===== src/rtl/mem_arb_pkg.sv =====
// ---------------------------------------------------------------------------
// mem_arb_pkg
//   Shared encodings for the memory port arbiter: FSM state codes and the
//   2:1 address/write-data mux select values.
// ---------------------------------------------------------------------------
package mem_arb_pkg;

    typedef enum logic [1:0] {
        ST_IDLE = 2'd0,
        ST_BUSY = 2'd1,
        ST_ACK  = 2'd2
    } arb_state_t;

    localparam logic SEL_FETCH = 1'b0;
    localparam logic SEL_DATA  = 1'b1;

    // Grant decision when both sides may be requesting. rr selects the
    // round-robin tie-break against last_owner; otherwise data has priority.
    function automatic logic pick_winner(input logic if_req,
                                         input logic d_req,
                                         input logic last_owner,
                                         input logic rr);
        logic w;
        if (rr && if_req && d_req)
            w = ~last_owner;
        else
            w = d_req ? SEL_DATA : SEL_FETCH;
        return w;
    endfunction

endpackage


===== src/rtl/arb_watchdog.sv =====
// ---------------------------------------------------------------------------
// arb_watchdog
//   Counts cycles while enabled and flags expiry on the cycle the count
//   reaches TIMEOUT_CYC-1. With TIMEOUT_CYC == 0 the counter is not built and
//   expire is tied low.
// Ports
//   clk     in  clock
//   rst     in  synchronous active-high reset
//   clr     in  zero the count
//   en      in  count this cycle
//   expire  out combinational: en && count == TIMEOUT_CYC-1
// ---------------------------------------------------------------------------
module arb_watchdog #(
    parameter int TIMEOUT_CYC = 16,
    parameter int CNT_W       = 8
) (
    input  logic clk,
    input  logic rst,
    input  logic clr,
    input  logic en,
    output logic expire
);

    generate
        if (TIMEOUT_CYC == 0) begin : g_off
            logic unused_in;
            assign unused_in = ^{clk, rst, clr, en};
            assign expire    = 1'b0;
        end else begin : g_on
            logic [CNT_W-1:0] cnt;

            always_ff @(posedge clk) begin
                if (rst || clr)
                    cnt <= '0;
                else if (en)
                    cnt <= cnt + 1'b1;
            end

            assign expire = en && (cnt == CNT_W'(TIMEOUT_CYC - 1));
        end
    endgenerate

endmodule


===== src/rtl/mem_port_arbiter.sv =====
// ---------------------------------------------------------------------------
// mem_port_arbiter
//   Shares one single-port memory between instruction fetch (requester 0)
//   and MEM-stage data access (requester 1). Drives the 2:1 mux select,
//   sequences IDLE -> BUSY -> ACK and pulses the owner's ack. A watchdog
//   forces completion if the port never answers and latches timeout_err.
//   Optional macro ARB_RR_EN: round-robin tie-break instead of data priority.
// Ports
//   clk, rst          clock, synchronous active-high reset
//   if_req, d_req     requests, held until the matching ack
//   d_we              data request is a write (sampled at grant)
//   port_req, port_we memory port request / write strobe
//   port_ready        port finished the access this cycle (BUSY only)
//   sel               mux select: 0 fetch, 1 data
//   if_ack, d_ack     one-cycle completion pulses
//   busy              state is not IDLE
//   timeout_err       sticky watchdog flag
// ---------------------------------------------------------------------------
module mem_port_arbiter
    import mem_arb_pkg::*;
#(
    parameter int TIMEOUT_CYC = 16,
    parameter int CNT_W       = 8
) (
    input  logic clk,
    input  logic rst,
    input  logic if_req,
    input  logic d_req,
    input  logic d_we,
    output logic port_req,
    output logic port_we,
    input  logic port_ready,
    output logic sel,
    output logic if_ack,
    output logic d_ack,
    output logic busy,
    output logic timeout_err
);

    arb_state_t state;
    logic       winner;
    logic       expire;
    logic       in_busy;

`ifdef ARB_RR_EN
    logic last_owner;
    assign winner = pick_winner(if_req, d_req, last_owner, 1'b1);

    always_ff @(posedge clk) begin
        if (rst)
            last_owner <= SEL_FETCH;
        else if (state == ST_IDLE && (if_req || d_req))
            last_owner <= winner;
    end
`else
    assign winner = pick_winner(if_req, d_req, SEL_FETCH, 1'b0);
`endif

    assign in_busy = (state == ST_BUSY);

    // Count is held at zero outside BUSY, so every transaction starts fresh.
    arb_watchdog #(
        .TIMEOUT_CYC (TIMEOUT_CYC),
        .CNT_W       (CNT_W)
    ) u_wdog (
        .clk    (clk),
        .rst    (rst),
        .clr    (~in_busy),
        .en     (in_busy),
        .expire (expire)
    );

    always_ff @(posedge clk) begin
        if (rst) begin
            state       <= ST_IDLE;
            port_req    <= 1'b0;
            port_we     <= 1'b0;
            sel         <= SEL_FETCH;
            if_ack      <= 1'b0;
            d_ack       <= 1'b0;
            busy        <= 1'b0;
            timeout_err <= 1'b0;
        end else begin
            case (state)
                ST_IDLE: begin
                    if_ack <= 1'b0;
                    d_ack  <= 1'b0;
                    // sel keeps its last value while nobody asks
                    if (if_req || d_req) begin
                        state    <= ST_BUSY;
                        sel      <= winner;
                        port_req <= 1'b1;
                        port_we  <= (winner == SEL_DATA) && d_we;
                        busy     <= 1'b1;
                    end
                end
                ST_BUSY: begin
                    // sel/port_we frozen; ack goes to the owner whether the
                    // port answered or the watchdog gave up
                    if (port_ready || expire) begin
                        state    <= ST_ACK;
                        port_req <= 1'b0;
                        port_we  <= 1'b0;
                        if_ack   <= (sel == SEL_FETCH);
                        d_ack    <= (sel == SEL_DATA);
                        if (!port_ready)
                            timeout_err <= 1'b1;
                    end
                end
                ST_ACK: begin
                    // no arbitration here: the requester is still dropping req
                    state  <= ST_IDLE;
                    if_ack <= 1'b0;
                    d_ack  <= 1'b0;
                    busy   <= 1'b0;
                end
                default: begin
                    state    <= ST_IDLE;
                    port_req <= 1'b0;
                    port_we  <= 1'b0;
                    if_ack   <= 1'b0;
                    d_ack    <= 1'b0;
                    busy     <= 1'b0;
                end
            endcase
        end
    end

endmodule

===== config.mk =====
export PLATFORM = ihp-sg13g2
export DESIGN_NAME = mem_port_arbiter
export DESIGN_NICKNAME = d
export VERILOG_FILES = /design/src/rtl/mem_arb_pkg.sv /design/src/rtl/arb_watchdog.sv /design/src/rtl/mem_port_arbiter.sv
export SDC_FILE = /design/constraint.sdc
export NUM_CORES = 1
export LEC_CHECK = 0
export BUFFER_PORTS_ARGS = -buffer_cell sg13g2_buf_2
export CORE_MARGIN = 20
export CORE_UTILIZATION = 35
export CTS_CLUSTER_SIZE = 5
export DETAILED_ROUTE_END_ITERATION = 10
export GPL_ROUTABILITY_DRIVEN = 0
export GPL_TIMING_DRIVEN = 0
export SYNTH_ARGS = -nofsm -noshare
export SYNTH_HDL_FRONTEND = slang
export SYNTH_SLANG_ARGS = --single-unit

===== constraint.sdc =====
create_clock -name clk -period 1.01 [get_ports clk]
set_input_delay 0.0505 -clock clk [delete_from_list [all_inputs] [get_ports clk]]
set_output_delay 0.0505 -clock clk [all_outputs]
set_load 0.05 [all_outputs]

### Word level (Yosys, flattened, before mapping)

Index checks and enable logic that the tools add are counted.

* register bits: 17
* input port bits: 6
* output and inout port bits: 7
* word-level logic and storage cells: 41

* add/sub/neg operators: 1
* equality and inequality tests: 5
* multiplexer cells: 10
* bitwise logic cells: 4
* reductions and logical operators: 12

Operators with widths (number)
* $add A8 B1 Y8 const B: 1
* $eq A8 B4 Y1 const B: 1
* $pmux W1 S3: 2
* $reduce_and A2 Y1: 3
* $reduce_and A3 Y1: 2
* $mux W1: 4
* $mux W2: 2
* $not A1 Y1: 4
* $pmux W2 S2: 1
* $logic_or A1 B1 Y1: 3
* $eq A2 B1 Y1 const B: 1
* $eq A2 B2 Y1 const B: 1
* $logic_and A1 B1 Y1: 2
* $logic_not A2 Y1: 1
* $ne A2 B1 Y1 const B: 1
* $ne A2 B2 Y1 const B: 1
* $pmux W1 S2: 1
* $reduce_or A2 Y1: 1

### Depth between registers and ports, before layout

Gate-level depths: netlist of the first run.

* word-level depth: 5
* gate-level depth with buffers: 5
* gate-level depth less buffers: 4

### By module

A second synthesis of the first run with hierarchy kept.

* cell total of the unflattened synthesis: 88
* area, all modules: 1491.4 um2

Modules (own cells, without submodules)
* arb_watchdog: times used 1, cells an instance 42, area each 745.7 um2, seq. area each 391.9 um2
* mem_port_arbiter: times used 1, cells an instance 46, area each 745.7 um2, seq. area each 440.9 um2

### Worst setup path after synthesis of the first run

Ideal clock, no wire load.

* path type: flip-flop to flip-flop
* from: register u_wdog.g_on.cnt[0]
* to: register u_wdog.g_on.cnt[7]
* setup time: 0.121 ns
* data arrival time: 0.751 ns
* required time: 0.889 ns
* slack: 0.138 ns
* stages on the path, launching flop included: 6
* path buffers: 1
* clock period less this slack: 0.872 ns
* path through: dfrbpq_1 and4_1 buf_8 nand4_1 xor2_1 nor2_1

* longest elaborated chain between the ends: 1

Ends and longest elaborated chain
* start: declaration: RTL line arb_watchdog.sv:30 `logic [CNT_W-1:0] cnt;`
* start signal: assignment: RTL line arb_watchdog.sv:36 `cnt <= cnt + 1'b1;`
* $add A8 B1 Y8: RTL line arb_watchdog.sv:36

No other way between the ends.
A chain may end at the register's enable or synchronous reset.

### Final worst setup path of the first run

* from: register u_wdog.g_on.cnt[0]
* to: register if_ack

* longest elaborated chain between the ends: 3

Ends and longest elaborated chain
* $eq A8 B4 Y1: RTL line arb_watchdog.sv:39 `assign expire = en && (cnt == CNT_W'(TIMEOUT_CYC - 1));`
* $logic_and A1 B1 Y1: RTL line arb_watchdog.sv:39
* $logic_or A1 B1 Y1: RTL line mem_port_arbiter.sv:100 `if (port_ready || expire) begin`
* end signal: assignment: RTL line mem_port_arbiter.sv:104 `if_ack <= (sel == SEL_FETCH);`
* end: declaration: RTL line mem_port_arbiter.sv:34 `output logic if_ack,`

No other way between the ends.

==> results of run 1 <==
==> routing by layer <==
layer   share of wire  up-vias  global-route usage
Metal4         0.0063        0                   0
Metal5              0        -                   0
Metal1              -      316                   -
Metal3           0.44        6             0.04479
Metal2           0.55      242             0.07604
==> report_power, final <==
group / total [mW] / internal [mW] / switching, mW
registers: 0.950 / 0.937 / 0.0136
clock network: 0.252 / 0.107 / 0.145
logic: 0.100 / 0.0335 / 0.0665
total: 1.30 / 1.08 / 0.225
==> state kept, by name, indices dropped and copies added (netlist names) <==
register,count
timeout_err,1
if_ack,1
state,2
sel,1
u_wdog.g_on.cnt,8
d_ack,1
busy,1
port_req,1
port_we,1
==> what timing repair did <==
item                       4_1_cts  5_1_grt
cloned                           0        0
setup buffers                    0        0
setup endpoints to repair        1        8
gates resized for setup          1        3
==> stage by stage <==
stage / utilization / hold WS, ns
6_report: 0.4490 / 0.02623
5_1_grt: 0.4490 / 0.02187
3_5_place_dp: 0.4303 / 0.2038
2_1_floorplan: - / 0.1064
4_1_cts: 0.4475 / 0.01931
3_3_place_gp: 0.4284 / 0.1977
==> cell families (layout without fill, tap and decap cells) <==
kind of cell,count (synthesis),in the layout
and+or+nand+nor,38,38
DFF,17,17
AOI/OAI and AO/OA,9,9
xor gates and xnor gates,7,7
buffers and inverters,3,24
other,1,17
==> area by class of cell <==
type / count / area [sq um] / share of cell area
Clock buffer: 5 / 45.36 / 0.02657
Tie cell: 17 / 123.4 / 0.07226
Clock inverter: 3 / 16.33 / 0.009564
Sequential cell: 17 / 836.4 / 0.4899
Buffer: 2 / 32.66 / 0.01913
Timing Repair Buffer: 13 / 117.9 / 0.06908
Inverter: 1 / 5.443 / 0.003188
Multi-Input combinational cell: 54 / 529.8 / 0.3103
==> how the worst max path moves through the flow <==
| stage | from | endpoint | slack [ns] |
|---|---|---|---|
| global placement | u_wdog.g_on.cnt[0] | if_ack | 0.08 |
| floorplan | u_wdog.g_on.cnt[0] | u_wdog.g_on.cnt[7] | 0.14 |
| CTS | u_wdog.g_on.cnt[0] | if_ack | 0.04 |
| detailed placement | state[1] | u_wdog.g_on.cnt[5] | 0.004 |
| global route | state[1] | u_wdog.g_on.cnt[5] | 0.002 |
| finish | u_wdog.g_on.cnt[0] | if_ack | 0.09 |
==> cell usage after synthesis (all sizes together) <==
cell	count	area, sq um
xor2	5	72.58
dfrbpq	17	832.8
a22oi	2	21.70
or2	4	36.29
o21ai	3	27.22
nand4	2	21.77
nand3	3	27.22
inv	1	5.443
tiehi	1	7.258
buf	2	32.66
nand2	7	50.80
nor2b	4	36.29
nor3	1	9.072
nor2	14	101.6
and4	1	14.52
nand2b	1	9.072
xnor2	2	29.03
a21oi	4	47.17
nor4	1	21.77
==> critical path, delay by kind of cell (launching register included) <==
kind / cells / cell delay, ns
buf+inv: 1 / 0.09
flops: 1 / 0.22
simple gates: 2 / 0.32
compound gates: 2 / 0.18
==> flow_results.xml, run 1 <==
<?xml version="1.0" encoding="UTF-8"?>
<metrics>
  <group name="outcome">
    <metric name="run_status" unit="">finished clean</metric>
  </group>
  <group name="synthesis">
    <metric name="synth-compound-area-share" unit="">0.06843</metric>
    <metric name="synth_xor_xnor_area_share" unit="">0.07236</metric>
    <metric name="yosys.area_share.simple" unit="">0.2339</metric>
    <metric name="synth_cell_type_count" unit="">21</metric>
    <metric name="largest_family_of_logic_cells_by_synthesized_area" unit="">simple AND/OR/NAND/NOR gates</metric>
    <metric name="synth_cells" unit="">75</metric>
    <metric name="yosys-mux-area-fraction" unit="">0</metric>
    <metric name="synth-seq-area-share" unit="">0.5931</metric>
    <metric name="synth.ff_latch_count" unit="">17</metric>
    <metric name="synth_area" unit="sq um">1404</metric>
    <metric name="ys.warnings.count" unit="">1</metric>
    <metric name="synth.avg_cell_area" unit="sq um">18.72</metric>
  </group>
  <group name="routing">
    <metric name="metal4WireLength" unit="microns">13</metric>
    <metric name="drt_wl_total" unit="microns">2055</metric>
    <metric name="drt-vias-per-instance" unit="">5.036</metric>
    <metric name="drt_pass1_iterations" unit="">4</metric>
    <metric name="vias" unit="">564</metric>
    <metric name="drt-initial-drc-count" unit="">13</metric>
    <metric name="post-route-drc-count" unit="">0</metric>
    <metric name="wl_per_cell" unit="microns">18.35</metric>
    <metric name="metal3RoutedLength" unit="microns">911</metric>
    <metric name="wl_metal2" unit="microns">1130</metric>
    <metric name="drtAntennaViolNets" unit="">0</metric>
  </group>
  <group name="timing">
    <metric name="fin_crit_sh" unit="">0.9142</metric>
    <metric name="slew_violations" unit="">0</metric>
    <metric name="worst_slack" unit="ns">0.08661</metric>
    <metric name="max_slew_margin" unit="">0.9362</metric>
    <metric name="max_freq" unit="MHz">1083</metric>
    <metric name="setup_viol" unit="">0</metric>
    <metric name="hold_viol" unit="">0</metric>
    <metric name="rsz_0062_raised_after_global_routing" unit="">false</metric>
    <metric name="fin_setup_tns" unit="ns">0</metric>
    <metric name="timing.final.crit_period" unit="ns">0.9234</metric>
    <metric name="fin_worst_skew" unit="ns">0.004440</metric>
    <metric name="fanout_violations" unit="">0</metric>
    <metric name="timing_worst_slew_pin_value" unit="ns">0.1600</metric>
  </group>
  <group name="final_layout">
    <metric name="nNetsFinal" unit="">117</metric>
    <metric name="fillerInstances" unit="">241</metric>
    <metric name="drive_above_1_share" unit="">0.2321</metric>
    <metric name="syn_to_final_growth" unit="%">21.58</metric>
    <metric name="instances_no_fill" unit="">112</metric>
    <metric name="final_non_filler_cell_area" unit="sq um">1707</metric>
    <metric name="most_frequent_cells_in_the_layout" unit="">19 x sg13g2_buf_2, 17 x sg13g2_tiehi, 15 x sg13g2_dfrbpq_1</metric>
    <metric name="diodes" unit="">0</metric>
    <metric name="final_common_cell" unit="">sg13g2_buf_2</metric>
  </group>
  <group name="critical_path">
    <metric name="critPathCaptureType" unit="">register</metric>
    <metric name="worst-r2r-setup-slack" unit="ns">0.09</metric>
    <metric name="timing.critical_path.slowest_stage_cell" unit="">sg13g2_dfrbpq_2</metric>
    <metric name="critical-path-top-cell-by-count" unit="">sg13g2_a21oi_2</metric>
    <metric name="worst_setup_start_kind" unit="">register</metric>
    <metric name="cp_max_stage_delay" unit="ns">0.22</metric>
    <metric name="worst_ep_arrival_time" unit="ns">0.98</metric>
    <metric name="worstSetupPathType" unit="">reg -&gt; reg</metric>
    <metric name="crit_chain" unit="">and4_1 -&gt; buf_8 -&gt; a21oi_2 -&gt; or2_1 -&gt; a21oi_2</metric>
    <metric name="worstReg2RegStart" unit="">u_wdog.g_on.cnt[0]</metric>
    <metric name="worst-path-max-fanout" unit="">8</metric>
    <metric name="worst_r2r_endpoint" unit="">if_ack</metric>
    <metric name="worstPathRequired" unit="ns">1.07</metric>
    <metric name="r2r_cells" unit="">5</metric>
  </group>
  <group name="flow_run">
    <metric name="max_cap_viol_count" unit="">0</metric>
  </group>
  <group name="global_route">
    <metric name="overflow" unit="">0</metric>
    <metric name="grt_antenna_before_repair" unit="">0</metric>
    <metric name="grt_pass1_vias" unit="">591</metric>
    <metric name="grt.total_usage" unit="">0.02917</metric>
    <metric name="grt_first_pass_wirelength" unit="microns">3340</metric>
    <metric name="grt_start_max_net_pins" unit="">9</metric>
  </group>
  <group name="placement">
    <metric name="port_buffers" unit="">12</metric>
    <metric name="post-place-ws" unit="ns">0.003851</metric>
    <metric name="placedCellCount" unit="">104</metric>
    <metric name="placed_area" unit="sq um">1637</metric>
    <metric name="hpwl_dp" unit="microns">1563</metric>
  </group>
  <group name="hold_path">
    <metric name="hold_end" unit="">sel</metric>
    <metric name="holdCritStartpoint" unit="">rst</metric>
    <metric name="hold_class" unit="">in -&gt; reg</metric>
    <metric name="cell_depth_of_the_worst_hold_path" unit="">2</metric>
  </group>
  <group name="floorplan">
    <metric name="tapcells_inserted" unit="">0</metric>
    <metric name="die_height" unit="microns">103.3</metric>
    <metric name="ios" unit="">13</metric>
    <metric name="design.die.area" unit="sq um">10680</metric>
    <metric name="core_area" unit="sq um">3803</metric>
    <metric name="chipWidth" unit="microns">103.3</metric>
    <metric name="rows" unit="">16</metric>
    <metric name="floorplan.initialDensity" unit="">0.3693</metric>
  </group>
  <group name="cts">
    <metric name="htree_num_levels" unit="">2</metric>
    <metric name="clock_buffers_created_by_tritoncts" unit="">5</metric>
    <metric name="cts-hold-fix-buffers" unit="">0</metric>
    <metric name="cts.root.buffer_cell" unit="">sg13g2_buf_2</metric>
    <metric name="max-clock-path-buffers" unit="">2</metric>
    <metric name="clock-sinks" unit="">17</metric>
    <metric name="tritoncts" unit="">built</metric>
    <metric name="clk_slew_on_worst_s_h_paths" unit="ns">0.05</metric>
    <metric name="clk-insertion-delay-late" unit="ns">0.18</metric>
  </group>
  <group name="power">
    <metric name="p_leak" unit="nW">135.4</metric>
    <metric name="worst_ir_drop_vdd" unit="V">0.003149</metric>
    <metric name="power.density" unit="nW/um^2">763.0</metric>
    <metric name="report.power.total" unit="mW">1.303</metric>
  </group>
</metrics>
(Power assumes the default switching activity.)
==> inputs of run 2 (changes only) <==
- clock period: 1.01 -> 1.05 ns (I/O delays scaled with it)
==> run 2 against run 1 <==
Critical path depth is the same; clock power shrank 4%; largest cell class unchanged; highest routed layer unchanged; combinational power shrank 5%.
==> flow_results.xml, run 2 (same netlist as run 1, synthesis figures left out) <==
<?xml version="1.0" encoding="UTF-8"?>
<metrics>
  <group name="timing">
    <metric name="fanout_violations" unit="">0</metric>
    <metric name="fin_setup_tns" unit="ns">0</metric>
    <metric name="whs" unit="ns">0.02828</metric>
    <metric name="slew_violations" unit="">0</metric>
    <metric name="fin_crit_sh" unit="">0.9133</metric>
    <metric name="setup_viol" unit="">0</metric>
    <metric name="timing_worst_slew_pin_value" unit="ns">0.1618</metric>
    <metric name="max_freq" unit="MHz">1043</metric>
    <metric name="worst_slack" unit="ns">0.09107</metric>
    <metric name="hold_viol" unit="">0</metric>
    <metric name="fin_worst_skew" unit="ns">0.004661</metric>
    <metric name="max_slew_margin" unit="">0.9355</metric>
    <metric name="timing.final.crit_period" unit="ns">0.9589</metric>
  </group>
  <group name="final_layout">
    <metric name="largest_reg_flops" unit="">8</metric>
    <metric name="registers.top_by_ff_count" unit="">u_wdog.g_on.cnt</metric>
    <metric name="most_frequent_cells_in_the_layout" unit="">18 x sg13g2_buf_2, 17 x sg13g2_dfrbpq_1, 17 x sg13g2_tiehi</metric>
    <metric name="final_common_cell" unit="">sg13g2_buf_2</metric>
    <metric name="final_non_filler_cell_area" unit="sq um">1702</metric>
    <metric name="drive_above_1_share" unit="">0.2054</metric>
    <metric name="syn_to_final_growth" unit="%">21.19</metric>
    <metric name="nNetsFinal" unit="">117</metric>
    <metric name="reg_top3" unit="">u_wdog.g_on.cnt (8), state (2)</metric>
    <metric name="diodes" unit="">0</metric>
  </group>
  <group name="routing">
    <metric name="wl_metal2" unit="microns">1120</metric>
    <metric name="drt-initial-drc-count" unit="">13</metric>
    <metric name="vias" unit="">566</metric>
    <metric name="drtAntennaViolNets" unit="">0</metric>
    <metric name="metal4WireLength" unit="microns">15</metric>
    <metric name="metal3RoutedLength" unit="microns">903</metric>
    <metric name="highest_layer" unit="">Metal4</metric>
    <metric name="drt_pass1_iterations" unit="">4</metric>
    <metric name="drt-vias-per-instance" unit="">5.054</metric>
    <metric name="post-route-drc-count" unit="">0</metric>
    <metric name="wl_per_cell" unit="microns">18.21</metric>
    <metric name="drt_wl_total" unit="microns">2040</metric>
  </group>
  <group name="critical_path">
    <metric name="r2r_cells" unit="">5</metric>
    <metric name="worst_setup_start_kind" unit="">register</metric>
    <metric name="worst_r2r_endpoint" unit="">if_ack</metric>
    <metric name="timing.critical_path.buf_inv" unit="">1</metric>
    <metric name="worst_ep_arrival_time" unit="ns">1.02</metric>
    <metric name="crit_chain" unit="">and4_1 -&gt; buf_8 -&gt; a21oi_2 -&gt; or2_1 -&gt; a21oi_2</metric>
    <metric name="critical-path-top-delay-family" unit="">simple AND/OR/NAND/NOR gates</metric>
    <metric name="timing.critical_path.slowest_stage_cell" unit="">sg13g2_dfrbpq_1</metric>
    <metric name="worstReg2RegStart" unit="">u_wdog.g_on.cnt[0]</metric>
    <metric name="worst-r2r-setup-slack" unit="ns">0.09</metric>
    <metric name="worstPathRequired" unit="ns">1.11</metric>
    <metric name="worst-path-max-fanout" unit="">8</metric>
    <metric name="cp_max_stage_delay" unit="ns">0.24</metric>
    <metric name="critical-path-top-cell-by-count" unit="">sg13g2_a21oi_2</metric>
    <metric name="worstSetupPathType" unit="">reg -&gt; reg</metric>
    <metric name="critPathCaptureType" unit="">register</metric>
  </group>
  <group name="power">
    <metric name="power.share.clock" unit="">0.194</metric>
    <metric name="p_leak" unit="nW">135.2</metric>
    <metric name="p_seq_frac" unit="">0.730</metric>
    <metric name="power.density" unit="nW/um^2">735.3</metric>
    <metric name="worst_ir_drop_vdd" unit="V">0.003029</metric>
    <metric name="internal-power" unit="mW">1.035</metric>
    <metric name="switching_share" unit="">0.1730</metric>
    <metric name="combPwrFrac" unit="">0.076</metric>
    <metric name="switching_power_summed_over_all_nets" unit="mW">0.2165</metric>
  </group>
  <group name="hold_path">
    <metric name="hold_class" unit="">in -&gt; reg</metric>
    <metric name="hold_end" unit="">sel</metric>
    <metric name="holdCritStartpoint" unit="">rst</metric>
    <metric name="cell_depth_of_the_worst_hold_path" unit="">2</metric>
  </group>
  <group name="floorplan">
    <metric name="ios" unit="">13</metric>
    <metric name="core_area" unit="sq um">3803</metric>
    <metric name="die_height" unit="microns">103.3</metric>
    <metric name="tapcells_inserted" unit="">0</metric>
    <metric name="floorplan.initialDensity" unit="">0.3693</metric>
    <metric name="chipWidth" unit="microns">103.3</metric>
    <metric name="design.die.area" unit="sq um">10680</metric>
    <metric name="rows" unit="">16</metric>
  </group>
  <group name="cts">
    <metric name="max-clock-path-buffers" unit="">2</metric>
    <metric name="tritoncts" unit="">built</metric>
    <metric name="clk_slew_on_worst_s_h_paths" unit="ns">0.05</metric>
    <metric name="cts.root.buffer_cell" unit="">sg13g2_buf_2</metric>
    <metric name="htree_num_levels" unit="">2</metric>
    <metric name="clk-insertion-delay-late" unit="ns">0.18</metric>
    <metric name="clock_buffers_created_by_tritoncts" unit="">5</metric>
    <metric name="cts-hold-fix-buffers" unit="">0</metric>
    <metric name="post_cts.repair.setup_buffers" unit="">0</metric>
    <metric name="clock-sinks" unit="">17</metric>
  </group>
  <group name="flow_run">
    <metric name="max_cap_viol_count" unit="">0</metric>
  </group>
  <group name="placement">
    <metric name="placed_area" unit="sq um">1637</metric>
    <metric name="post-place-ws" unit="ns">0.04385</metric>
    <metric name="port_buffers" unit="">12</metric>
    <metric name="hpwl_dp" unit="microns">1563</metric>
  </group>
  <group name="global_route">
    <metric name="grt_start_max_net_pins" unit="">9</metric>
    <metric name="grt_first_pass_wirelength" unit="microns">3283</metric>
    <metric name="overflow" unit="">0</metric>
    <metric name="grt_pass1_vias" unit="">587</metric>
    <metric name="grt_antenna_before_repair" unit="">0</metric>
    <metric name="grt.total_usage" unit="">0.02849</metric>
  </group>
  <group name="outcome">
    <metric name="run_status" unit="">finished clean</metric>
  </group>
</metrics>
-- run 2: metal layers --
metal / global-route usage / vias up
Metal1: - / 316
Metal2: 0.07284 / 242
Metal3: 0.04479 / 8
Metal4: 0 / 0
Metal5: 0 / -
-- run 2: repair_timing --
action | CTS | global route
hold endpoints to repair | 0 | 0
setup endpoints to repair | 0 | 8
gates resized for setup | 0 | 1
-- run 2: per-stage QoR --
stage | power (mW) | utilization | cells
detailed placement | 1.022 | 0.4303 | 104
finish | 1.251 | 0.4475 | 112
global placement | 1.019 | 0.4284 | 103
CTS | 1.260 | 0.4466 | 112
global route | 1.300 | 0.4475 | 112
floorplan | 0.9899 | - | 91
-- run 2: worst max-delay path by stage --
stage                                  start                  to  slack [ns]  cells after the start
final                     u_wdog.g_on.cnt[0]              if_ack        0.09                      5
after global routing                state[1]  u_wdog.g_on.cnt[5]       -0.01                      5
after CTS                           state[1]  u_wdog.g_on.cnt[5]        0.02                      5
after detailed placement            state[1]  u_wdog.g_on.cnt[5]        0.04                      5
after global placement    u_wdog.g_on.cnt[0]              if_ack        0.12                      5
after floorplan           u_wdog.g_on.cnt[0]  u_wdog.g_on.cnt[7]        0.18                      5
-- run 2: worst register-to-register path: cells and delay by family (launching register included) --
kind            cells  stage delay (ns)
simple gates        2             0.34
flops               1             0.24
compound gates      2             0.18
buf+inv             1             0.09
-- run 2: area by class of cell --
| cell class | instances | area (sq um) |
|---|---|---|
| inverter | 1 | 5.443 |
| clock inverter | 3 | 16.33 |
| buffer | 2 | 32.66 |
| fill | 242 | 2101 |
| timing repair buffer | 13 | 116.1 |
| sequential | 17 | 832.8 |
| clock buffer | 5 | 45.36 |
| tie | 17 | 123.4 |
| multi-input combinational | 54 | 529.8 |
-- run 2: power by group through the flow --
stage | registers (mW) | clock network [mW] | logic (mW)
detailed placement | 0.927 | 0 | 0.0948
CTS | 0.913 | 0.251 | 0.0956
floorplan | 0.950 | 0 | 0.0398
finish | 0.913 | 0.243 | 0.0955
global route | 0.914 | 0.280 | 0.106
global placement | 0.926 | 0 | 0.0929
